**src/rtl/rgb_led_sequencer.sv**
```systemverilog
// rgb_led_sequencer: multi-mode LED sequencer (off / step / fade / solid)
// with a programmable step prescaler and PWM brightness per channel.
module rgb_led_sequencer #(
    parameter int NUM_LEDS   = 3,
    parameter int PWM_BITS   = 8,
    parameter int DIV_W      = 24,
    parameter bit ACTIVE_LOW = 1'b1
) (
    input  logic                        clock,
    input  logic                        i_reset_n,
    input  logic                        i_enable,
    input  logic [1:0]                  i_mode,
    input  logic [DIV_W-1:0]            i_step_div,
    input  logic [PWM_BITS-1:0]         i_brightness,
    output logic [NUM_LEDS-1:0]         o_leds,
    output logic [$clog2(NUM_LEDS)-1:0] o_active_idx,
    output logic                        o_tick
);

    localparam int IDX_W = $clog2(NUM_LEDS);

    localparam logic [1:0] MODE_OFF   = 2'd0;
    localparam logic [1:0] MODE_STEP  = 2'd1;
    localparam logic [1:0] MODE_FADE  = 2'd2;
    localparam logic [1:0] MODE_SOLID = 2'd3;

    localparam logic [0:0] ST_UP   = 1'b0;
    localparam logic [0:0] ST_DOWN = 1'b1;

    // Last PWM count is all-ones minus one, so all-ones duty stays lit.
    localparam logic [PWM_BITS-1:0] PWM_LAST =
        {{(PWM_BITS-1){1'b1}}, 1'b0};
    localparam logic [IDX_W-1:0] IDX_LAST = IDX_W'(NUM_LEDS - 1);
    localparam logic [NUM_LEDS-1:0] LEDS_OFF = {NUM_LEDS{ACTIVE_LOW}};

    logic [DIV_W-1:0]    presc_q;
    logic [PWM_BITS-1:0] pwm_cnt_q;
    logic [PWM_BITS-1:0] level_q;
    logic [PWM_BITS-1:0] duty_q [NUM_LEDS];
    logic [PWM_BITS-1:0] target [NUM_LEDS];
    logic [IDX_W-1:0]    idx_q;
    logic [IDX_W-1:0]    idx_inc;
    logic [0:0]          state_q;
    logic [1:0]          mode_q;
    logic                tick_q;
    logic [NUM_LEDS-1:0] leds_q;
    logic [NUM_LEDS-1:0] lit;
    logic                mode_chg;
    logic                tick;

    assign mode_chg = (i_mode != mode_q);
    // A mode change swallows any coincident tick.
    assign tick     = i_enable && !mode_chg && (presc_q >= i_step_div);
    assign idx_inc  = (idx_q == IDX_LAST) ? '0 : idx_q + 1'b1;

    always_comb begin
        for (int i = 0; i < NUM_LEDS; i++) begin
            target[i] = '0;
            case (mode_q)
                MODE_SOLID: target[i] = i_brightness;
                MODE_STEP: begin
                    if (idx_q == IDX_W'(i)) target[i] = i_brightness;
                end
                MODE_FADE: begin
                    if (idx_q == IDX_W'(i)) target[i] = level_q;
                end
                default: target[i] = '0;
            endcase
        end
    end

    always_comb begin
        for (int i = 0; i < NUM_LEDS; i++) begin
            lit[i] = i_enable && (pwm_cnt_q < duty_q[i]);
        end
    end

    always_ff @(posedge clock or negedge i_reset_n) begin
        if (!i_reset_n) begin
            presc_q <= '0;
            tick_q  <= 1'b0;
            mode_q  <= MODE_OFF;
        end else begin
            tick_q <= tick;
            mode_q <= i_mode;
            if (mode_chg) begin
                presc_q <= '0;
            end else if (i_enable) begin
                presc_q <= tick ? '0 : presc_q + 1'b1;
            end
        end
    end

    always_ff @(posedge clock or negedge i_reset_n) begin
        if (!i_reset_n) begin
            pwm_cnt_q <= '0;
        end else if (i_enable) begin
            pwm_cnt_q <= (pwm_cnt_q == PWM_LAST) ? '0 : pwm_cnt_q + 1'b1;
        end
    end

    // Duty only reloads at the period start to avoid mid-period glitches.
    always_ff @(posedge clock or negedge i_reset_n) begin
        if (!i_reset_n) begin
            for (int i = 0; i < NUM_LEDS; i++) duty_q[i] <= '0;
        end else if (pwm_cnt_q == '0) begin
            for (int i = 0; i < NUM_LEDS; i++) duty_q[i] <= target[i];
        end
    end

    always_ff @(posedge clock or negedge i_reset_n) begin
        if (!i_reset_n) begin
            leds_q <= LEDS_OFF;
        end else begin
            leds_q <= ACTIVE_LOW ? ~lit : lit;
        end
    end

    always_ff @(posedge clock or negedge i_reset_n) begin
        if (!i_reset_n) begin
            idx_q   <= '0;
            level_q <= '0;
            state_q <= ST_UP;
        end else if (mode_chg) begin
            idx_q   <= '0;
            level_q <= '0;
            state_q <= ST_UP;
        end else if (i_enable) begin
            case (mode_q)
                MODE_STEP: begin
                    if (tick) idx_q <= idx_inc;
                end
                MODE_FADE: begin
                    if (tick) begin
                        case (state_q)
                            ST_UP: begin
                                // Clamp also catches a brightness drop mid-ramp.
                                if (level_q >= i_brightness) begin
                                    state_q <= ST_DOWN;
                                    level_q <= i_brightness;
                                end else begin
                                    level_q <= level_q + 1'b1;
                                end
                            end
                            default: begin
                                if (level_q == '0) begin
                                    idx_q   <= idx_inc;
                                    state_q <= ST_UP;
                                end else begin
                                    level_q <= level_q - 1'b1;
                                end
                            end
                        endcase
                    end
                end
                MODE_SOLID: begin
                    idx_q <= idx_q;
                end
                default: begin
                    idx_q   <= '0;
                    level_q <= '0;
                    state_q <= ST_UP;
                end
            endcase
        end
    end

    assign o_leds       = leds_q;
    assign o_active_idx = idx_q;
    assign o_tick       = tick_q;

endmodule

```
**config.mk**
```make
export PLATFORM = ihp-sg13g2
export DESIGN_NAME = rgb_led_sequencer
export DESIGN_NICKNAME = d
export VERILOG_FILES = /design/src/rtl/rgb_led_sequencer.sv
export SDC_FILE = /design/constraint.sdc
export NUM_CORES = 1
export LEC_CHECK = 0
export ABC_AREA = 1
export BUFFER_PORTS_ARGS = -buffer_cell sg13g2_buf_2
export CAP_MARGIN = 25
export CORE_UTILIZATION = 60
export CTS_BUF_LIST = sg13g2_buf_16
export DETAILED_ROUTE_END_ITERATION = 10
export PLACE_DENSITY = 0.83
export REMOVE_ABC_BUFFERS = 1
export SETUP_SLACK_MARGIN = 0.05
export SYNTH_ARGS = -nofsm -noshare
export SYNTH_HDL_FRONTEND = slang
export SYNTH_SLANG_ARGS = --single-unit
```
**constraint.sdc**
```tcl
create_clock -name clock -period 1.7 [get_ports clock]
set_input_delay 0.425 -clock clock [delete_from_list [all_inputs] [get_ports clock]]
set_output_delay 0.425 -clock clock [all_outputs]
set_load 0.01 [all_outputs]
```
**ihp-sg13g2_excerpts/config.mk**
```make
# From ihp-sg13g2/config.mk (excerpt)
# The design's config.mk overrides what is set with ?=.
export DONT_USE_CELLS += \
sg13g2_lgcp_1 \
sg13g2_sighold \
sg13g2_slgcp_1 \
sg13g2_dfrbp_2
export MIN_ROUTING_LAYER    ?= Metal2
export MAX_ROUTING_LAYER    ?= Metal5
```
**ihp-sg13g2_excerpts/tech.lef**
```lef
# From ihp-sg13g2/lef/sg13g2_tech.lef (excerpt)
LAYER Metal1
  TYPE ROUTING ;
  DIRECTION HORIZONTAL ;
  PITCH 0.42 ;
  WIDTH 0.16 ;
END Metal1
LAYER Metal2
  TYPE ROUTING ;
  DIRECTION VERTICAL ;
  PITCH 0.48 ;
  WIDTH 0.20 ;
END Metal2
LAYER Metal3
  TYPE ROUTING ;
  DIRECTION HORIZONTAL ;
  PITCH 0.42 ;
  WIDTH 0.20 ;
END Metal3
LAYER Metal4
  TYPE ROUTING ;
  DIRECTION VERTICAL ;
  PITCH 0.48 ;
  WIDTH 0.20 ;
END Metal4
LAYER Metal5
  TYPE ROUTING ;
  DIRECTION HORIZONTAL ;
  PITCH 0.42 ;
  WIDTH 0.20 ;
END Metal5
# From ihp-sg13g2/lef/sg13g2_stdcell.lef (excerpt)
SITE CoreSite
  CLASS CORE ;
  SIZE 0.48 BY 3.78 ;
END CoreSite
```
**ihp-sg13g2_excerpts/setRC.tcl**
```tcl
# From ihp-sg13g2/setRC.tcl (excerpt)
# Resistance in kohm and capacitance in pF, per um of wire. Final timing uses extracted values instead.
set_layer_rc -layer Metal2 -resistance 2.53519E-03 -capacitance 1.69121E-04
set_layer_rc -layer Metal3 -resistance 1.54329E-03 -capacitance 1.82832E-04
set_layer_rc -layer Metal4 -resistance 6.31424E-04 -capacitance 1.66454E-04
set_layer_rc -layer Metal5 -resistance 6.84051E-04 -capacitance 8.57431E-05
set_wire_rc -signal -resistance 2.07259E-03 -capacitance 1.73072E-04
set_wire_rc -clock -resistance 2.48603E-03 -capacitance 1.44812E-04
```
**ihp-sg13g2_excerpts/cells.lib**
```liberty
/* Parts of the Liberty data used for synthesis and timing (excerpt, values as in the source). It
   holds, for a selection of cell families, the type with the most instances after synthesis of run
   1. Some cells of the worst setup path after synthesis of run 1 are included. Some of that path's
   arcs have their delay table, in full. The other tables are samples, cut to their first index
   points. Everything else is left out. */
/* ihp-sg13g2/lib/sg13g2_stdcell_typ_1p20V_25C.lib */
library (sg13g2_stdcell_typ_1p20V_25C) {
  delay_model : table_lookup;
  capacitive_load_unit (1,pf);
  leakage_power_unit : "1pW";
  time_unit : "1ns";
  voltage_unit : "1V";
  input_threshold_pct_fall : 50;
  input_threshold_pct_rise : 50;
  nom_temperature : 25;
  nom_voltage : 1.2;
  output_threshold_pct_fall : 50;
  output_threshold_pct_rise : 50;
  slew_lower_threshold_pct_fall : 20;
  slew_lower_threshold_pct_rise : 20;
  slew_upper_threshold_pct_fall : 80;
  slew_upper_threshold_pct_rise : 80;
  operating_conditions (sg13g2_stdcell_typ_1p20V_25C) {
    process : 1;
    temperature : 25;
    voltage : 1.2;
  }
  lu_table_template (TIMING_DELAY_7x7ds1) {
    variable_1 : input_net_transition;
    variable_2 : total_output_net_capacitance;
  }
  power_lut_template (passive_POWER_7x1ds1) {
    variable_1 : input_transition_time;
  }
  cell (sg13g2_a21oi_2) {
    area : 14.5152;
    pin (Y) {
      direction : "output";
      function : "!((A1*A2)+B1)";
      timing () {
        related_pin : "A1";
        timing_sense : negative_unate;
        timing_type : combinational;
        cell_rise (TIMING_DELAY_7x7ds1) {
          index_1 ("0.0186, 0.0966, 0.174, 0.3294, 0.6408, 1.263, 2.5074");
          index_2 ("0.001, 0.0468, 0.078, 0.1296, 0.216, 0.36, 0.6");
          values ( \
            "0.0426892, 0.17852, 0.269002, 0.418546, 0.668609, 1.08553, 1.78121", \
            "0.0672979, 0.210893, 0.301835, 0.45173, 0.702437, 1.11971, 1.81559", \
            "0.0802396, 0.238021, 0.330107, 0.480263, 0.7311, 1.14825, 1.84389", \
            "0.0951889, 0.285704, 0.384, 0.537452, 0.789222, 1.20678, 1.90207", \
            "0.110399, 0.361723, 0.476112, 0.64425, 0.905577, 1.32634, 2.02224", \
            "0.124845, 0.46811, 0.612654, 0.813549, 1.10723, 1.55231, 2.25791", \
            "0.1438, 0.608124, 0.804323, 1.06648, 1.4228, 1.93615, 2.69882" \
          );
        }
      }
    }
    pin (A1) {
      direction : "input";
      capacitance : 0.00581304;
      rise_capacitance : 0.00575811;
      fall_capacitance : 0.00586796;
    }
    pin (A2) {
      direction : "input";
      capacitance : 0.00608028;
      rise_capacitance : 0.00617136;
      fall_capacitance : 0.0059892;
    }
    pin (B1) {
      direction : "input";
      capacitance : 0.00564011;
      rise_capacitance : 0.00578165;
      fall_capacitance : 0.00549856;
    }
  }
  cell (sg13g2_dfrbpq_1) {
    area : 48.9888;
    cell_leakage_power : 510.516;
    pin (Q) {
      direction : "output";
      function : "IQ";
    }
    pin (CLK) {
      direction : "input";
      capacitance : 0.00276968;
      rise_capacitance : 0.00296935;
      fall_capacitance : 0.00253673;
      internal_power () {
        rise_power (passive_POWER_7x1ds1) {
          index_1 ("0.0186, 0.0966, 0.174");
          values ( \
            "0.0110468, 0.0106605, 0.0106869" \
          );
        }
      }
    }
    pin (D) {
      direction : "input";
      capacitance : 0.00141962;
      rise_capacitance : 0.00140953;
      fall_capacitance : 0.00142972;
    }
    pin (RESET_B) {
      direction : "input";
      capacitance : 0.00508666;
      rise_capacitance : 0.00509659;
      fall_capacitance : 0.00507838;
    }
    ff (IQ,IQN) {
      clear : "RESET_B'";
      clocked_on : "CLK";
      next_state : "D";
    }
  }
  cell (sg13g2_inv_1) {
    area : 5.4432;
    cell_leakage_power : 63.0032;
    pin (Y) {
      direction : "output";
      function : "!(A)";
    }
    pin (A) {
      direction : "input";
      capacitance : 0.00286745;
      rise_capacitance : 0.0029192;
      fall_capacitance : 0.00281571;
    }
  }
  cell (sg13g2_nand2_1) {
    area : 7.2576;
    cell_leakage_power : 81.2456;
    pin (Y) {
      direction : "output";
      function : "!(A*B)";
    }
    pin (A) {
      direction : "input";
      capacitance : 0.00288593;
      rise_capacitance : 0.00292764;
      fall_capacitance : 0.00284422;
    }
    pin (B) {
      direction : "input";
      capacitance : 0.00297812;
      rise_capacitance : 0.00309603;
      fall_capacitance : 0.0028602;
    }
  }
  cell (sg13g2_nand2_2) {
    area : 10.8864;
    pin (Y) {
      direction : "output";
      function : "!(A*B)";
      timing () {
        related_pin : "B";
        timing_sense : negative_unate;
        timing_type : combinational;
        cell_fall (TIMING_DELAY_7x7ds1) {
          index_1 ("0.0186, 0.0966, 0.174, 0.3294, 0.6408, 1.263, 2.5074");
          index_2 ("0.001, 0.0468, 0.078, 0.1296, 0.216, 0.36, 0.6");
          values ( \
            "0.0335398, 0.133185, 0.199677, 0.309473, 0.493418, 0.799786, 1.31017", \
            "0.0573555, 0.170153, 0.237361, 0.347459, 0.53152, 0.838136, 1.34871", \
            "0.0707263, 0.201703, 0.271956, 0.383336, 0.567648, 0.874229, 1.38559", \
            "0.0874377, 0.253501, 0.332187, 0.450887, 0.638709, 0.946017, 1.45676", \
            "0.109149, 0.33448, 0.431088, 0.567201, 0.771483, 1.08904, 1.60204", \
            "0.141235, 0.454795, 0.580609, 0.752435, 0.993675, 1.34648, 1.8855", \
            "0.190172, 0.620193, 0.797667, 1.02807, 1.33693, 1.76615, 2.37824" \
          );
        }
      }
    }
    pin (A) {
      direction : "input";
      capacitance : 0.00559162;
      rise_capacitance : 0.00568422;
      fall_capacitance : 0.00549903;
    }
    pin (B) {
      direction : "input";
      capacitance : 0.00571313;
      rise_capacitance : 0.00595231;
      fall_capacitance : 0.00547395;
    }
  }
  cell (sg13g2_nor2_1) {
    area : 7.2576;
    cell_leakage_power : 82.9235;
    pin (Y) {
      direction : "output";
      function : "!(A+B)";
    }
    pin (A) {
      direction : "input";
      capacitance : 0.00304068;
      rise_capacitance : 0.00301218;
      fall_capacitance : 0.00306918;
    }
    pin (B) {
      direction : "input";
      capacitance : 0.00291906;
      rise_capacitance : 0.00299277;
      fall_capacitance : 0.00284534;
    }
  }
  cell (sg13g2_nor4_2) {
    area : 21.7728;
    pin (Y) {
      direction : "output";
      function : "!(A+B+C+D)";
      timing () {
        related_pin : "D";
        timing_sense : negative_unate;
        timing_type : combinational;
        cell_rise (TIMING_DELAY_7x7ds1) {
          index_1 ("0.0186, 0.0966, 0.174, 0.3294, 0.6408, 1.263, 2.5074");
          index_2 ("0.001, 0.0468, 0.078, 0.1296, 0.216, 0.36, 0.6");
          values ( \
            "0.0622659, 0.339914, 0.524625, 0.829638, 1.33947, 2.18925, 3.60652", \
            "0.0865372, 0.365531, 0.550956, 0.856861, 1.36738, 2.21835, 3.6346", \
            "0.10441, 0.392836, 0.578081, 0.88404, 1.39485, 2.24543, 3.66182", \
            "0.129409, 0.45039, 0.636735, 0.941819, 1.453, 2.30386, 3.72115", \
            "0.166101, 0.55329, 0.753328, 1.06395, 1.57442, 2.42375, 3.84058", \
            "0.220015, 0.705173, 0.942359, 1.28658, 1.81679, 2.66525, 4.07752", \
            "0.301002, 0.919793, 1.21571, 1.63282, 2.23821, 3.14494, 4.57077" \
          );
        }
      }
    }
    pin (A) {
      direction : "input";
      capacitance : 0.00575888;
      rise_capacitance : 0.00569235;
      fall_capacitance : 0.0058254;
    }
    pin (B) {
      direction : "input";
      capacitance : 0.00571716;
      rise_capacitance : 0.00569981;
      fall_capacitance : 0.0057345;
    }
    pin (C) {
      direction : "input";
      capacitance : 0.00567206;
      rise_capacitance : 0.00570015;
      fall_capacitance : 0.00564397;
    }
    pin (D) {
      direction : "input";
      capacitance : 0.00553397;
      rise_capacitance : 0.00571868;
      fall_capacitance : 0.00534926;
    }
  }
}
```
* After elaboration in Yosys (flattened, before gate mapping)
Cells that the tools add are included.
** Word-level totals
- Word-level logic and storage cells :: 85
- Bits of input ports :: 37
- Bits in registers :: 73
- Output and inout bits :: 6
** Operators by class
- $add $sub $neg :: 5
- Reduce and logical (&&, ||, !) cells :: 14
- Order comparisons :: 5
- Eq/ne operators :: 14
- Bitwise operators :: 1
- Multiplexer cells :: 35
** Operators with widths (count)
- $mux W8 :: 13
- $mux W24 :: 3
- $pmux W8 S3 :: 3
- $add A24 B1 Y24 const B :: 1
- $ge A24 B24 Y1 :: 1
- $lt A8 B8 Y1 :: 3
- $add A8 B1 Y8 const B :: 2
- $logic_not A8 Y1 :: 2
- $pmux W8 S2 :: 1
- $mux W2 :: 7
- $ne A3 B3 Y1 const B :: 4
- $eq A8 B8 Y1 const B :: 1
- $ge A8 B8 Y1 :: 1
- $sub A8 B1 Y8 const B :: 1
- $eq A2 B2 Y1 const B :: 3
- $mux W1 :: 6
- $pmux W2 S3 :: 1
- $reduce_and A6 Y1 :: 1
- $logic_and A1 B1 Y1 :: 5
- $eq A2 B1 Y1 const B :: 2
- $ne A4 B4 Y1 const B :: 1
- $reduce_and A4 Y1 :: 1
- $not A3 Y3 :: 1
- $reduce_and A3 Y1 :: 1
- other kinds (9) :: 9

* Logic depth before layout (Yosys ltp)
Gate-level depths: netlist of run 1.
- Depth in word-level cells :: 8
- Gate-level depth with buffers :: 22

* Worst setup path after synthesis of run 1
Ideal clock, no wire load.
- Path kind :: input port to flip-flop
- Start point :: in i_step_div[23]
- End point :: reg idx_q[0], in the netlist o_active_idx[0]
- Data required time :: 1.581 ns
- Path buffers :: 0
- Arrival time :: 1.426 ns
- Stages on the path :: 14
- Library setup time :: 0.119 ns
- Slack :: 0.155 ns
- Cell sequence :: inv_4 -> nor2_2 -> a21oi_2 -> nand2_2 -> a221oi_1 -> nand3_1 -> nor4_2 -> nand2_2 -> nand2_2 -> nand2_2 -> a21oi_2 -> nand3_1 -> nand2_1 -> nand2_1
** Between the ends
- Word-level cells in the longest chain between the ends :: 4
** Ends and longest elaborated chain
- start: declaration :: RTL line 13 : input logic [DIV_W-1:0] i_step_div,
- $ge A24 B24 Y1 (*) :: RTL line 53 : assign tick = i_enable && !mode_chg && (presc_q >= i_step_div);
- $logic_and A1 B1 Y1 (*) :: RTL line 53
- $ne A3 B3 Y1 (no line)
- $reduce_and A6 Y1 (no line) (*)
- end signal: assignment :: RTL line 131 : if (tick) idx_q <= idx_inc;
- end signal: assignment :: RTL line 147 : idx_q <= idx_inc;
- end signal: assignment :: RTL line 157 : idx_q <= idx_q;
- end: declaration :: RTL line 41 : logic [IDX_W-1:0] idx_q;
Every way passes the cells marked *; elsewhere a longest branch is shown, timed or not.
A chain may end at the register's enable or synchronous reset.

* Worst setup path in the final report of run 1
- Start point :: in i_step_div[13]
- End point :: reg idx_q[0], in the netlist o_active_idx[0]
The elaborated chain is that of the path after synthesis.

* Cells and area after synthesis of run 1, for the excerpt's cell types
** Instances and area
- nand2_1 :: count 115, area of all instances 834.6 µm²
- inv_1 :: count 113, area of all instances 615.1 µm²
- dfrbpq_1 :: count 73, area of all instances 3576.2 µm²
- nor2_1 :: count 62, area of all instances 450.0 µm²
- nand2_2 :: count 13, area of all instances 141.5 µm²
- nor4_2 :: count 3, area of all instances 65.3 µm²
- a21oi_2 :: count 3, area of all instances 43.5 µm²
- types not in the excerpt (23) :: count 259, area of all instances 2612.3 µm²
- all cells :: count 641, area of all instances 8338.6 µm²

* Slew, load and delay along the worst setup path after synthesis of run 1
Ideal clock, no wire load.
** Start of the path
- Path kind :: input port to flip-flop
- Input arrival :: 0.4250 ns
** Arc by arc
- inv_4 :: arc A -> Y, edges fall -> rise, input slew 0.0000 ns, fanout 3, output load 0.0116 pF, arc delay 0.0203 ns, arrival at the output 0.4453 ns
- nor2_2 :: arc B -> Y, edges rise -> fall, input slew 0.0163 ns, fanout 2, output load 0.0083 pF, arc delay 0.0281 ns, arrival at the output 0.4733 ns
- a21oi_2 :: arc B1 -> Y, edges fall -> rise, input slew 0.0360 ns, fanout 1, output load 0.0057 pF, arc delay 0.0602 ns, arrival at the output 0.5335 ns
- nand2_2 :: arc A -> Y, edges rise -> fall, input slew 0.0522 ns, fanout 1, output load 0.0028 pF, arc delay 0.0410 ns, arrival at the output 0.5746 ns
- a221oi_1 :: arc C1 -> Y, edges fall -> rise, input slew 0.0277 ns, fanout 2, output load 0.0052 pF, arc delay 0.0957 ns, arrival at the output 0.6702 ns
- nand3_1 :: arc A -> Y, edges rise -> fall, input slew 0.1358 ns, fanout 2, output load 0.0082 pF, arc delay 0.1279 ns, arrival at the output 0.7981 ns
- nor4_2 :: arc D -> Y, edges fall -> rise, input slew 0.1076 ns, fanout 1, output load 0.0060 pF, arc delay 0.1194 ns, arrival at the output 0.9175 ns
- nand2_2 :: arc B -> Y, edges rise -> fall, input slew 0.1206 ns, fanout 1, output load 0.0055 pF, arc delay 0.0731 ns, arrival at the output 0.9906 ns
- nand2_2 :: arc A -> Y, edges fall -> rise, input slew 0.0400 ns, fanout 2, output load 0.0087 pF, arc delay 0.0378 ns, arrival at the output 1.0284 ns
- nand2_2 :: arc A -> Y, edges rise -> fall, input slew 0.0338 ns, fanout 5, output load 0.0197 pF, arc delay 0.0746 ns, arrival at the output 1.1031 ns
- a21oi_2 :: arc A1 -> Y, edges fall -> rise, input slew 0.0758 ns, fanout 8, output load 0.0233 pF, arc delay 0.1297 ns, arrival at the output 1.2328 ns
- nand3_1 :: arc A -> Y, edges rise -> fall, input slew 0.1236 ns, fanout 2, output load 0.0057 pF, arc delay 0.1074 ns, arrival at the output 1.3401 ns
- nand2_1 :: arc A -> Y, edges fall -> rise, input slew 0.0874 ns, fanout 1, output load 0.0029 pF, arc delay 0.0484 ns, arrival at the output 1.3885 ns
- nand2_1 :: arc A -> Y, edges rise -> fall, input slew 0.0367 ns, fanout 1, output load 0.0014 pF, arc delay 0.0373 ns, arrival at the output 1.4258 ns
** End of the path
- Arrival time :: 1.4258 ns
- Data required time :: 1.5805 ns
- Slack :: 0.1547 ns

==> flow_results.org, run 1 <==
** Clock tree
- CTS tree :: done
- After clock tree synthesis, the clock-pin slew on the worst setup and hold paths is 20 ps.
- Clock sink total :: 73
- The clock passes through at most 2 buffers.
- The clock tree synthesis step divided the H-tree into 4 levels.
- Worst-Skew Late Latency :: 210 ps
- Clock root buffer master :: sg13g2_buf_16
- Quantity of hold-fixing buffers added after cts :: 0
- The number of clock buffers added by TritonCTS is 17.

** Global routing
- Most Crowded Layer GR :: Metal2
- Summed over all layers, the global routing overflow is 0.
- The number of antenna violations at the first check in global routing was 0.
- For this run, global-route usage on Metal2 was measured as 0.260.
- For this run, global-route usage on Metal3 was measured as 0.155.
- Across every metal layer, demand over resource in global routing totals 0.101.
- The via count of the first global-routing pass came to 4568.
- Pin count of the biggest net entering global routing :: 17
- In the global route stage, Metal4 resource usage came out at 0.00136.
- The first global-routing pass estimated 27.9 mm of wire.

** Critical path
- Minimum setup slack among reg-to-reg paths :: 20 ps
- Along the worst path, the maximum fanout reaches 8.
- Reg-to-Reg End :: o_active_idx[0]$_DFFE_PN0P_
- Data arrival time at the worst-slack endpoint :: 1830 ps
- Reg-to-Reg Start :: presc_q[14]$_DFFE_PN0P_
- STA classifies the critical path startpoint as an input port.
- STA classifies the critical path endpoint as a flop.
- Data on the critical path is required at its endpoint by 1790 ps.
- For the worst flop-to-flop path, the logic depth is 14.
- Category of the most critical setup path :: in -> reg

** Detailed routing
- Number of optimization iterations in the first detailed-route pass :: 4
- Total detailed-routing wirelength :: 19.3 mm
- Remaining routing DRC violations :: 0
- Number of nets with antenna violations after detailed routing :: 0
- Detail-routed via count per cell :: 6.65
- Across all layers, the routed design uses 5077 vias.
- Dividing the detail-routed wire length by the instance count gives 25.2 µm.
- The detailed router finished its first iteration with 439 violations.

** Placement
- Counting tap cells, the placed design contains a total of 721 instances.
- At the end of routability-driven placement, the weighted congestion stood at 0.504.
- The count of buffers added on input and output ports is 42.
- After legalization and detailed placement, the total HPWL measured 12.9 mm.

** Worst hold path
- Min-Delay Endpoint :: duty_q[4]$_DFFE_PN0P_
- The worst hold path begins at duty_q[4]$_DFFE_PN0P_.
- In this run the worst hold path is classified as reg -> reg.
- Along the worst hold path, the cell count comes to 2.

** Timing
- Count of endpoints failing hold in the final timing report :: 0
- Time the worst path needs with I/O delays and setup :: 1740 ps
- Final number of setup-violating endpoints :: 2
- Final-report max-slew violation count :: 0
- For the pin with the worst max-slew slack, the measured transition is 420 ps.
- Minimum setup slack in the final design :: -42.1 ps
- In this run the tightest slew margin relative to its limit is 0.832.
- Setup repair after global routing could not meet its margin everywhere.
- The max-fanout violation count was 1.
- Fin crit share :: 1.02
- Static timing analysis puts the maximum clock frequency at 0.574 GHz.
- The clock arrives with 7.29 ps of skew.

** Final layout
- Of the cells placed in the final design, the portion with a size suffix greater than 1 is 0.206.
- The filler cells instantiated in the layout total 539.
- Area growth, synth to finish :: 23.1%
- The count of cells in the finished layout, fillers not included, comes to 763.
- Area used by sequential logic in the layout :: 0.00358 mm²
- In the final design database the tool counted 795 nets.
- For this run, the share of the core covered by cells in the final layout is 0.770.
- Area of the multi-input gates :: 0.00410 mm²
- The repair_antennas step left the layout with diodes totalling 0.

** Floorplanning
- Overall die height :: 153 µm
- The initial utilization of the core area, before any placement, comes to 0.625.
- Row cnt :: 30
- Core region area :: 0.0133 mm²
- The die covers 0.0234 mm².
- For this floorplan the total number of well-tap instances is 0.
- Die extent in x :: 153 µm
- I/O Pins :: 43

** Logic synthesis
- Distinct cells, synth :: 30
- The share of the Yosys chip area taken by registers is 0.429.
- Number of warnings printed during yosys synthesis :: 1
- After technology mapping, the gate count stands at 641.
- The synthesized netlist occupies a cell area of 0.00834 mm².
- The average instance in the mapped netlist occupies 13.0 µm².
- After synthesis the netlist holds a flip-flop and latch count of 73.

** Status
- The flow ran to the end, but the final reports show violations.
- Violations in the final reports :: max-fanout violations, negative setup slack

** Pwr
- Max IR drop VDD :: 15.0 mV
- Reported leakage power :: 272 nW
- Total power divided by cell area :: 501 mW/mm²

** Job
- The tool flagged a number of max-cap violations equal to 0.
[worst max-delay path by stage]
stage | startpoint | end | slack, ps
floorplan | i_mode[1] | presc_q[12]$_DFFE_PN0P_ | 30
global placement | i_step_div[23] | o_active_idx[1]$_DFFE_PN0P_ | -50
detailed placement | i_step_div[23] | o_active_idx[0]$_DFFE_PN0P_ | -100
CTS | i_brightness[2] | level_q[7]$_DFFE_PN0P_ | 100
global route | i_step_div[13] | o_active_idx[1]$_DFFE_PN0P_ | -160
finish | i_step_div[13] | o_active_idx[0]$_DFFE_PN0P_ | -40
[layout make-up]
cell class | instances | share of cell area
multi-input combinational | 431 | 0.400
sequential | 73 | 0.349
timing repair buffer | 112 | 0.103
clock buffer | 17 | 0.0751
inverter | 123 | 0.0693
clock inverter | 7 | 0.00371
[flip-flops by register name, indices dropped and copies added, names as in the netlist]
name          cells
o_active_idx      2
mode_q            2
o_leds            3
state_q           1
duty_q           24
presc_q          24
pwm_cnt_q         8
level_q           8
o_tick            1
[worst max-delay path, stage by stage]
cell and delay (ps):
sg13g2_buf_2 60, sg13g2_inv_1 60, sg13g2_nor2_1 70, sg13g2_a21oi_1 110, sg13g2_nand4_1 190, sg13g2_nor2_1 140
sg13g2_nand2_2 90, sg13g2_nand2_2 50, sg13g2_nand2_2 50, sg13g2_nand2_2 50, sg13g2_nand2_2 80, sg13g2_a21oi_2 190
sg13g2_buf_1 120, sg13g2_nand4_1 100, sg13g2_nand2_1 60
[per-stage QoR]
step           setup TNS [ps]  power (W)  hold slack, ps  setup slack, ps  area [µm²]
6_report                -72.3    0.00514             323            -42.1       10300
5_1_grt                 -1730    0.00528             316             -160       10300
4_1_cts                     0    0.00508             317             95.2        9820
3_5_place_dp            -2010    0.00304             305            -97.4        9010
3_3_place_gp             -789    0.00302             292            -48.2        9010
2_1_floorplan               0    0.00285             275             34.6        8210
[layout by cell type, fill, tap and decap left out, types with 4 or more instances in the layout]
master	n
sg13g2_xnor2_1	9
sg13g2_nor3_1	14
sg13g2_nor2_1	59
sg13g2_inv_2	10
sg13g2_a21oi_1	23
sg13g2_nor2_2	14
sg13g2_dfrbpq_1	70
sg13g2_a21oi_2	4
sg13g2_buf_16	19
sg13g2_nor3_2	17
sg13g2_o21ai_1	40
sg13g2_buf_2	50
sg13g2_nand3_1	22
sg13g2_nand4_1	10
sg13g2_nand2_2	25
sg13g2_buf_8	4
sg13g2_inv_1	117
sg13g2_a221oi_1	5
sg13g2_nand2_1	103
sg13g2_a22oi_1	59
sg13g2_nor2b_1	4
sg13g2_buf_1	54
sg13g2_nand2b_1	8
[Yosys cell counts]
| cell type | count | area (µm²) |
|---|---|---|
| sg13g2_nor4_2 | 3 | 65.3 |
| sg13g2_nor2b_1 | 6 | 54.4 |
| sg13g2_dfrbpq_1 | 73 | 3580 |
| sg13g2_inv_1 | 113 | 615 |
| sg13g2_xnor2_1 | 9 | 131 |
| sg13g2_nor2_1 | 62 | 450 |
| sg13g2_buf_4 | 1 | 14.5 |
| sg13g2_buf_2 | 2 | 18.1 |
| sg13g2_nand3b_1 | 1 | 12.7 |
| sg13g2_nor2b_2 | 1 | 12.7 |
| sg13g2_a21o_1 | 3 | 38.1 |
| sg13g2_buf_8 | 1 | 23.6 |
| sg13g2_a221oi_1 | 5 | 72.6 |
| sg13g2_nand2_1 | 115 | 835 |
| sg13g2_nor3_1 | 27 | 245 |
| sg13g2_nand3_1 | 22 | 200 |
| sg13g2_nor2_2 | 11 | 120 |
| sg13g2_inv_4 | 2 | 21.8 |
| sg13g2_nor3_2 | 4 | 65.3 |
| sg13g2_nand4_1 | 10 | 109 |
| sg13g2_nor4_1 | 3 | 32.7 |
| sg13g2_a22oi_1 | 59 | 640 |
| sg13g2_a21oi_1 | 24 | 218 |
| sg13g2_inv_2 | 8 | 58.1 |
| sg13g2_and2_1 | 2 | 18.1 |
| sg13g2_buf_1 | 10 | 72.6 |
| sg13g2_nand2b_1 | 8 | 72.6 |
| sg13g2_a21oi_2 | 3 | 43.5 |
| sg13g2_nand2_2 | 13 | 142 |
| sg13g2_o21ai_1 | 40 | 363 |
[timing repair]
item,4_1_cts,5_1_grt
resized for setup,0,52
setup buffers,0,22
endpoints found under the setup margin,0,33
[layer usage]
metal   vias up  wire, µm
Metal1     2405         -
Metal2     2309      9540
Metal3      350      7850
Metal4       13      1820
Metal5        -        52
[kinds of logic (layout without fill, tap and decap cells)]
family	Yosys count	after routing	synth area share
simple gates	288	288	0.292
buf+inv	137	259	0.0988
compound gates	134	134	0.165
flops	73	73	0.429
xor+xnor	9	9	0.0157
[power by group]
part	switching [W]	total [W]	internal (W)
clock	0.000598	0.00205	0.00145
combinational	0.000306	0.000492	0.000186
sequential	0.000102	0.00260	0.00250
total	0.00101	0.00514	0.00413
(Power assumes the default switching activity.)
==> run 2: changes to the inputs <==
Settings changed: CORE_MARGIN from default to 20.
==> flow_results.org, run 2 (synthesized netlist as in run 1, its figures left out) <==
** Status
- Status :: finished, violations left
- Violations in the final reports :: max-fanout violations

** Timing
- The total of endpoints with negative setup slack in the final report was 0 (-2).
- Setup skew after layout :: 4.98 ps (-2.31 ps)
- Minimum setup slack in the final design :: 58.2 ps (+100 ps)
- The portion of the clock cycle consumed by the worst path in the final layout was 0.966 (-0.0590).
- The smallest hold slack came to 315 ps (-7.61 ps).
- The maximum achievable frequency came to 0.609 GHz (+6.1%).
- The max-fanout violation count came to 1 (unchanged).
- The actual transition at the worst max-transition pin came to 377 ps (-43.0 ps).
- The hold violation count in the final report is 0 (unchanged).
- Time the worst path needs with I/O delays and setup :: 1640 ps (-100 ps)
- Setup repair after global routing missed its margin :: yes
- Worst slew margin :: 0.850 (+0.0172)
- Total Negative Setup Slacks :: 0 ps (+72.3 ps)
- The count of final max-slew check failures was 0 (unchanged).

** Floorplanning
- The number of top-level design ports came to 43 (unchanged).
- The die boundary height was 158 µm (+3.3%).
- The starting utilization of the core area came to 0.625 (unchanged).
- Tap cell instance count :: 0 (unchanged)
- The area of the core region came to 0.0133 mm² (unchanged).
- Row cnt :: 30 (unchanged)
- The horizontal extent of the die came to 158 µm (+3.3%).
- Die area :: 0.0249 mm² (+6.6%)

** Detailed routing
- The initial detailed-routing violation count is 257 (-41%).
- The iteration count of the initial detailed-routing pass came to 4 (unchanged).
- The mean number of vias per cell is 6.33 (-4.8%).
- Remaining routing DRC violations :: 0 (unchanged)
- Metal3 WL post-DR :: 7.78 mm (-0.96%)
- Number of nets with antenna violations after detailed routing :: 0 (unchanged)
- Total detailed-routing wirelength :: 17.5 mm (-8.9%)
- Total vias in the final route :: 4800 (-5.5%)
- The wire length per cell after detailed routing was 23.1 µm (-8.3%).
- Routed wl Metal4 :: 758 µm (-58%)
- WL Metal2 :: 9.01 mm (-5.5%)

** Critical path
- STA classifies the critical path startpoint as an input port.
- Data arrival time at the worst-slack endpoint :: 1730 ps (-100 ps)
- Required time worst endpoint :: 1790 ps (about the same)
- Worst reg-to-reg path cell count :: 14 (unchanged)
- The worst setup path is captured at a flop.
- Category of the most critical setup path :: in -> reg
- Max Fanout on Critical Path :: 5 (-3)

** Final layout
- The library cell used most frequently in the layout, excluding fill and tap cells, is sg13g2_inv_1.
- From synthesis to final layout, the design area changed by 21.6%.
- Final layout net count :: 790 (-0.63%)
- Share of layout cells above drive strength 1 :: 0.187 (-0.0184)
- The count of placed standard cells in the final layout, fillers left out came to 758 (-0.66%).
- Filler cell count :: 567 (+5.2%)
- The post-route standard cell area excluding fillers came to 0.0101 mm² (-1.2%).
- Count of inserted antenna diode cells :: 0 (unchanged)
- Highest-count cells in the layout ignoring fill and taps :: sg13g2_inv_1 (118), sg13g2_nand2_1 (108), sg13g2_dfrbpq_1 (68)
- The largest registers in the layout are duty_q (24), presc_q (24).

** Pwr
- Total power divided by cell area :: 505 mW/mm² (+0.84%)
- Logic pwr share :: 0.092 (-0.004)
- Reported leakage power :: 275 nW (+1.2%)
- The fraction of power consumed by sequential logic came to 0.507 (+0.002).
- The clock network fraction of total power is 0.401 (+0.002).
- Internal power :: 0.00413 W (-0.14%)
- The power dissipated by switching net loads is 0.000991 W (-1.4%).
- Max IR drop VDD :: 10.5 mV (-30%)
- The net switching fraction of the power is 0.194 (-0.00205).

** Clock tree
- Maximum clock path buffer count :: 2 (unchanged)
- The depth of the CTS H-tree is 4 (unchanged).
- TritonCTS built the clock tree.
- The clock slew at the register clock pins of the worst setup and hold paths is 20 ps (about the same).
- Clock sink total :: 73 (unchanged)
- Clock root buffer master :: sg13g2_buf_16
- TritonCTS Buffers :: 17 (unchanged)
- The number of hold buffers added after cts is 0 (unchanged).
- Worst-Skew Late Latency :: 210 ps (about the same)

** Global routing
- The number of antenna violations at the first check in global routing came to 0 (unchanged).
- The remaining global-route overflow is 0 (unchanged).
- The largest net degree at the start of global routing is 17 (unchanged).
- The global-route wire length before repair is 26.8 mm (-3.8%).
- Number of global-route vias before repair :: 4482 (-1.9%)
- The aggregate global-route resource usage was 0.0932 (-0.00785).

** Worst hold path
- The cell count of the worst hold path came to 2 (unchanged).
- The worst hold path belongs to the class reg -> reg.

** Placement
- The number of buffers inserted by port buffering is 42 (unchanged).
- Number of cells after detailed placement :: 718 (-0.42%)
- Cell area reported after detailed placement :: 0.00900 mm² (-0.12%)
- The worst setup timing slack at the placement stage was -146 ps (-48.6 ps).
- The placed wire-length estimate was 13.0 mm (+0.68%).
- The routability congestion estimate was 0.493 (-2.3%).

** Job
- Max cap viols :: 0 (unchanged)
[run 2: cell count changes in the layout (fill, tap and decap cells not counted), sizes merged]
cell  before  now
buf      129  124
[run 2: worst paths after layout]
kind                                        start                       to  slack [ps]
max in group asynchronous               i_reset_n    duty_q[0]$_DFFE_PN0P_         750
hold reg to reg             duty_q[0]$_DFFE_PN0P_    duty_q[0]$_DFFE_PN0P_         320
setup reg to reg           presc_q[1]$_DFFE_PN0P_  presc_q[23]$_DFFE_PN0P_         100
min in group asynchronous               i_reset_n      state_q$_DFFE_PN0P_         460
hold / removal              duty_q[0]$_DFFE_PN0P_    duty_q[0]$_DFFE_PN0P_         320
setup / recovery                   i_step_div[23]   level_q[7]$_DFFE_PN0P_          60
[run 2: area by class of cell]
class	instances	area (µm²)	share of cell area
Clock buffer	17	771	0.0761
Clock inverter	7	38.1	0.00376
Inverter	123	709	0.0700
Multi-Input combinational cell	431	4040	0.399
Sequential cell	73	3590	0.354
Timing Repair Buffer	107	994	0.0981
[run 2: repair_timing]
action / CTS / global route
setup endpoints to repair: 0 / 25
setup buffers: 0 / 16
gates resized for setup: 0 / 36
[run 2: per-layer routing]
layer	share of wire	vias to the layer above	track usage
Metal5	0	-	0
Metal4	0.043	0	0.00149
Metal3	0.44	179	0.150
Metal2	0.51	2220	0.230
Metal1	-	2401	-
[run 2: power groups by stage]
stage | sequential, W | clock, W | combinational, W
6_report | 0.00260 | 0.00205 | 0.000470
5_1_grt | 0.00261 | 0.00212 | 0.000524
4_1_cts | 0.00259 | 0.00206 | 0.000437
3_5_place_dp | 0.00261 | 0 | 0.000433
3_3_place_gp | 0.00260 | 0 | 0.000411
2_1_floorplan | 0.00259 | 0 | 0.000258
[run 2: through the flow]
step / total power [W] / util
2_1_floorplan: 0.00285 / -
3_3_place_gp: 0.00301 / 0.675
3_5_place_dp: 0.00304 / 0.675
4_1_cts: 0.00509 / 0.736
5_1_grt: 0.00526 / 0.760
6_report: 0.00512 / 0.760
[run 2: worst max-delay path, stage by stage]
cell	delay (ps)
sg13g2_buf_16	60
sg13g2_inv_8	20
sg13g2_nor2_2	30
sg13g2_a21oi_2	60
sg13g2_nand2_2	40
sg13g2_a221oi_1	110
sg13g2_nand3_1	170
sg13g2_nor4_2	170
sg13g2_nand2_2	80
sg13g2_nand2_2	40
sg13g2_nand2_2	90
sg13g2_a21oi_2	150
sg13g2_buf_1	100
sg13g2_nand4_1	110
sg13g2_nand2_1	60
==> run 3: changes to the inputs <==
Settings changed: BUFFER_PORTS_ARGS -buffer_cell sg13g2_buf_2 to default, CELL_PAD_IN_SITES_DETAIL_PLACEMENT from default to 1, CELL_PAD_IN_SITES_GLOBAL_PLACEMENT from default to 2, CORE_UTILIZATION 60 to 40, CTS_CLUSTER_SIZE from default to 8, DONT_BUFFER_PORTS from default to 1.
==> flow_results.org, run 3 (synthesized netlist as in run 1, its figures left out) <==
** Floorplanning
- Die area :: 0.0340 mm² (+36%)
- The starting utilization of the core area is 0.414 (-0.211).
- Row cnt :: 37 (+23%)
- The number of well taps was 0 (unchanged).
- The area of the core region was 0.0201 mm² (+51%).
- I/O Pins :: 43 (unchanged)
- Overall die height :: 184 µm (+17%)
- The horizontal extent of the die was 184 µm (+17%).

** Status
- Violations in the final reports :: max-fanout violations
- The run finished, with violations left.

** Pwr
- The maximum vdd drop came to 23.8 mV (+130%).
- Reported leakage power :: 637 nW (+130%)
- Total power divided by cell area :: 522 mW/mm² (+3.4%)

** Clock tree
- TritonCTS Buffers :: 17 (unchanged)
- Worst-Skew Late Latency :: 210 ps (about the same)
- TritonCTS built the clock tree.
- Clock input transition at the sequential cells of the worst setup and hold paths :: 20 ps (about the same)
- The number of clock sinks seen by CTS is 73 (unchanged).
- The number of buffers on the longest clock path was 2 (unchanged).
- Clock root buffer master :: sg13g2_buf_16
- The depth of the CTS H-tree was 4 (unchanged).
- Quantity of hold-fixing buffers added after cts :: 0 (unchanged)

** Final layout
- Largest registers in the final layout :: duty_q (24), presc_q (24)
- Final layout net count :: 742 (-6.1%)
- The number of diodes came to 0 (unchanged).
- The count of placed standard cells in the final layout, fillers left out is 710 (-6.3%).
- Most frequent standard cell in the layout excluding fill and tap cells :: sg13g2_inv_1
- The fraction of final layout cells sized beyond drive strength 1 was 0.144 (-0.0437).
- Highest-count cells in the layout ignoring fill and taps :: sg13g2_inv_1 (118), sg13g2_nand2_1 (107), sg13g2_dfrbpq_1 (67)
- Relative to the synthesized area, the layout overhead comes to 15.7%.
- Fin util :: 0.479 (-0.281)
- The post-route standard cell area excluding fillers was 0.00965 mm² (-4.8%).

** Critical path
- The largest fanout on the critical path is 5 (unchanged).
- The most critical setup path has its startpoint at i_step_div[23].
- STA classifies the critical path startpoint as an input port.
- Required time worst endpoint :: 1790 ps (about the same)
- Setup crit end kind :: flop
- Minimum setup slack among reg-to-reg paths :: 60 ps (-40 ps)
- The signal on the critical path passes through inv_8, nor2_2, a21oi_2, nand2_2, a221oi_1, nand3_1, nor4_2, nand2_2, nand2_2, nand2_2, a21oi_2, buf_8, buf_1, nand4_1, nand2_1.
- Cell repeated most along the worst path :: sg13g2_nand2_2
- Reg-to-Reg Start :: presc_q[22]$_DFFE_PN0P_
- The delay of the slowest cell on the worst path was 190 ps (+20 ps).
- Following the worst setup path forward leads to its endpoint at level_q[5]$_DFFE_PN0P_.
- By startpoint and endpoint, the worst setup path is classified as in -> reg.
- The worst endpoint data arrival time is 1760 ps (+30 ps).
- The worst reg2reg path depth came to 14 (unchanged).
- Worst-path cell with the longest stage delay :: sg13g2_nor4_2
- The endpoint identified for the worst register-to-register timing path is level_q[5]$_DFFE_PN0P_.

** Placement
- The number of buffers inserted by port buffering was 0 (-100%).
- Weighted congestion reported at the end of routability-driven placement :: 0.488 (-1.0%)
- The instance area at placement is 0.00850 mm² (-5.6%).
- Total half-perimeter wirelength after legalization and detailed placement :: 13.9 mm (+7.0%)
- The cell total after placement came to 662 (-7.8%).

** Timing
- Time the worst path needs with I/O delays and setup :: 1670 ps (+27.0 ps)
- The portion of the clock cycle consumed by the worst path in the final layout is 0.982 (+0.0159).
- Total Negative Setup Slacks :: 0 ps (unchanged)
- Number of max-fanout violations in the final report :: 1 (unchanged)
- The setup clock skew after layout is 7.45 ps (+2.46 ps).
- The hold violation count in the final report is 0 (unchanged).
- Setup repair after global routing could not meet its margin everywhere.
- Fin Hold WS :: 243 ps (-72.6 ps)
- The maximum achievable frequency was 0.599 GHz (-1.6%).
- The total of endpoints with negative setup slack in the final report came to 0 (unchanged).
- The count of final max-slew check failures came to 0 (unchanged).
- The actual transition at the worst max-transition pin was 429 ps (+51.8 ps).
- The relative slew slack came to 0.829 (-0.0207).

** Global routing
- The global-route wire length before repair is 29.4 mm (+9.7%).
- The Metal3 usage is 0.113 (-0.0371).
- Pin count of the biggest net entering global routing :: 74 (+57)
- The aggregate global-route resource usage is 0.0748 (-0.0184).
- Leftover overflow at the end of global routing :: 0 (unchanged)
- Routing usage on Metal2 :: 0.195 (-0.0348)
- Metal4 track utilization from global routing :: 0.000267 (-0.00122)
- Most Crowded Layer GR :: Metal2
- Number of global-route vias before repair :: 4617 (+3.0%)
- Number of antenna violations at the first check in global routing :: 0 (unchanged)

** Detailed routing
- The mean number of vias per cell was 6.19 (-2.2%).
- Total detailed-routing wirelength :: 18.7 mm (+6.7%)
- Total vias in the final route :: 4398 (-8.4%)
- The initial detailed-routing violation count was 191 (-26%).
- The wire length per cell after detailed routing came to 26.4 µm (+14%).
- The iteration count of the initial detailed-routing pass came to 4 (unchanged).
- Number of nets with antenna violations after detailed routing :: 0 (unchanged)
- Remaining routing DRC violations :: 0 (unchanged)

** Worst hold path
- The cell count of the worst hold path is 0 (-2).
- Min-Delay Path Class :: in -> reg

** Job
- Max cap viols :: 0 (unchanged)
## run 3: cell types whose count changed in the layout (fill, tap and decap cells not counted), sizes merged
cell  change
buf      -48
## run 3: where the power goes
group	total [W]	switching [W]	internal, W
registers	0.00260	0.000101	0.00250
clock network	0.00206	0.000606	0.00145
logic	0.000383	0.000238	0.000144
## run 3: repair_timing
item                       4_1_cts  5_1_grt
resized for setup                0       33
setup endpoints to repair        0       33
hold endpoints to repair         0        0
setup buffers                    0       24
## run 3: cell type report
class | instances | area (µm²)
fillers | 1438 | 10500
multi-input cells | 431 | 4050
flip-flops and latches | 73 | 3590
clock buffers | 17 | 771
inverters | 123 | 709
repair buffers | 59 | 494
clock inverters | 7 | 38.1
## run 3: critical path, delay by kind of cell
kind / cells / cell delay, ps
AOI/OAI and AO/OA: 3 / 320
buffers and inverters: 3 / 190
and+or+nand+nor: 9 / 810
## run 3: worst min-delay path by stage
stage                           from                    end  slack [ps]
2_1_floorplan  duty_q[0]$_DFFE_PN0P_  duty_q[0]$_DFFE_PN0P_         270
5_1_grt                    i_mode[1]    mode_q[1]$_DFF_PN0_         220
3_5_place_dp   duty_q[0]$_DFFE_PN0P_  duty_q[0]$_DFFE_PN0P_         300
4_1_cts                    i_mode[0]    mode_q[0]$_DFF_PN0_         220
6_report                   i_mode[0]    mode_q[0]$_DFF_PN0_         240
3_3_place_gp   duty_q[0]$_DFFE_PN0P_  duty_q[0]$_DFFE_PN0P_         300
## run 3: per-stage QoR
step	setup slack [ps]	power, W
finish	31.2	0.00504
global route	-89.4	0.00520
global placement	-70.0	0.00296
floorplan	34.6	0.00285
detailed placement	-97.8	0.00297
CTS	61.1	0.00505
## run 3: layer usage
metal | routed length (µm) | up-vias
Metal1 | - | 2298
Metal2 | 10400 | 2026
Metal3 | 7820 | 74
Metal4 | 480 | 0
Metal5 | 0 | -
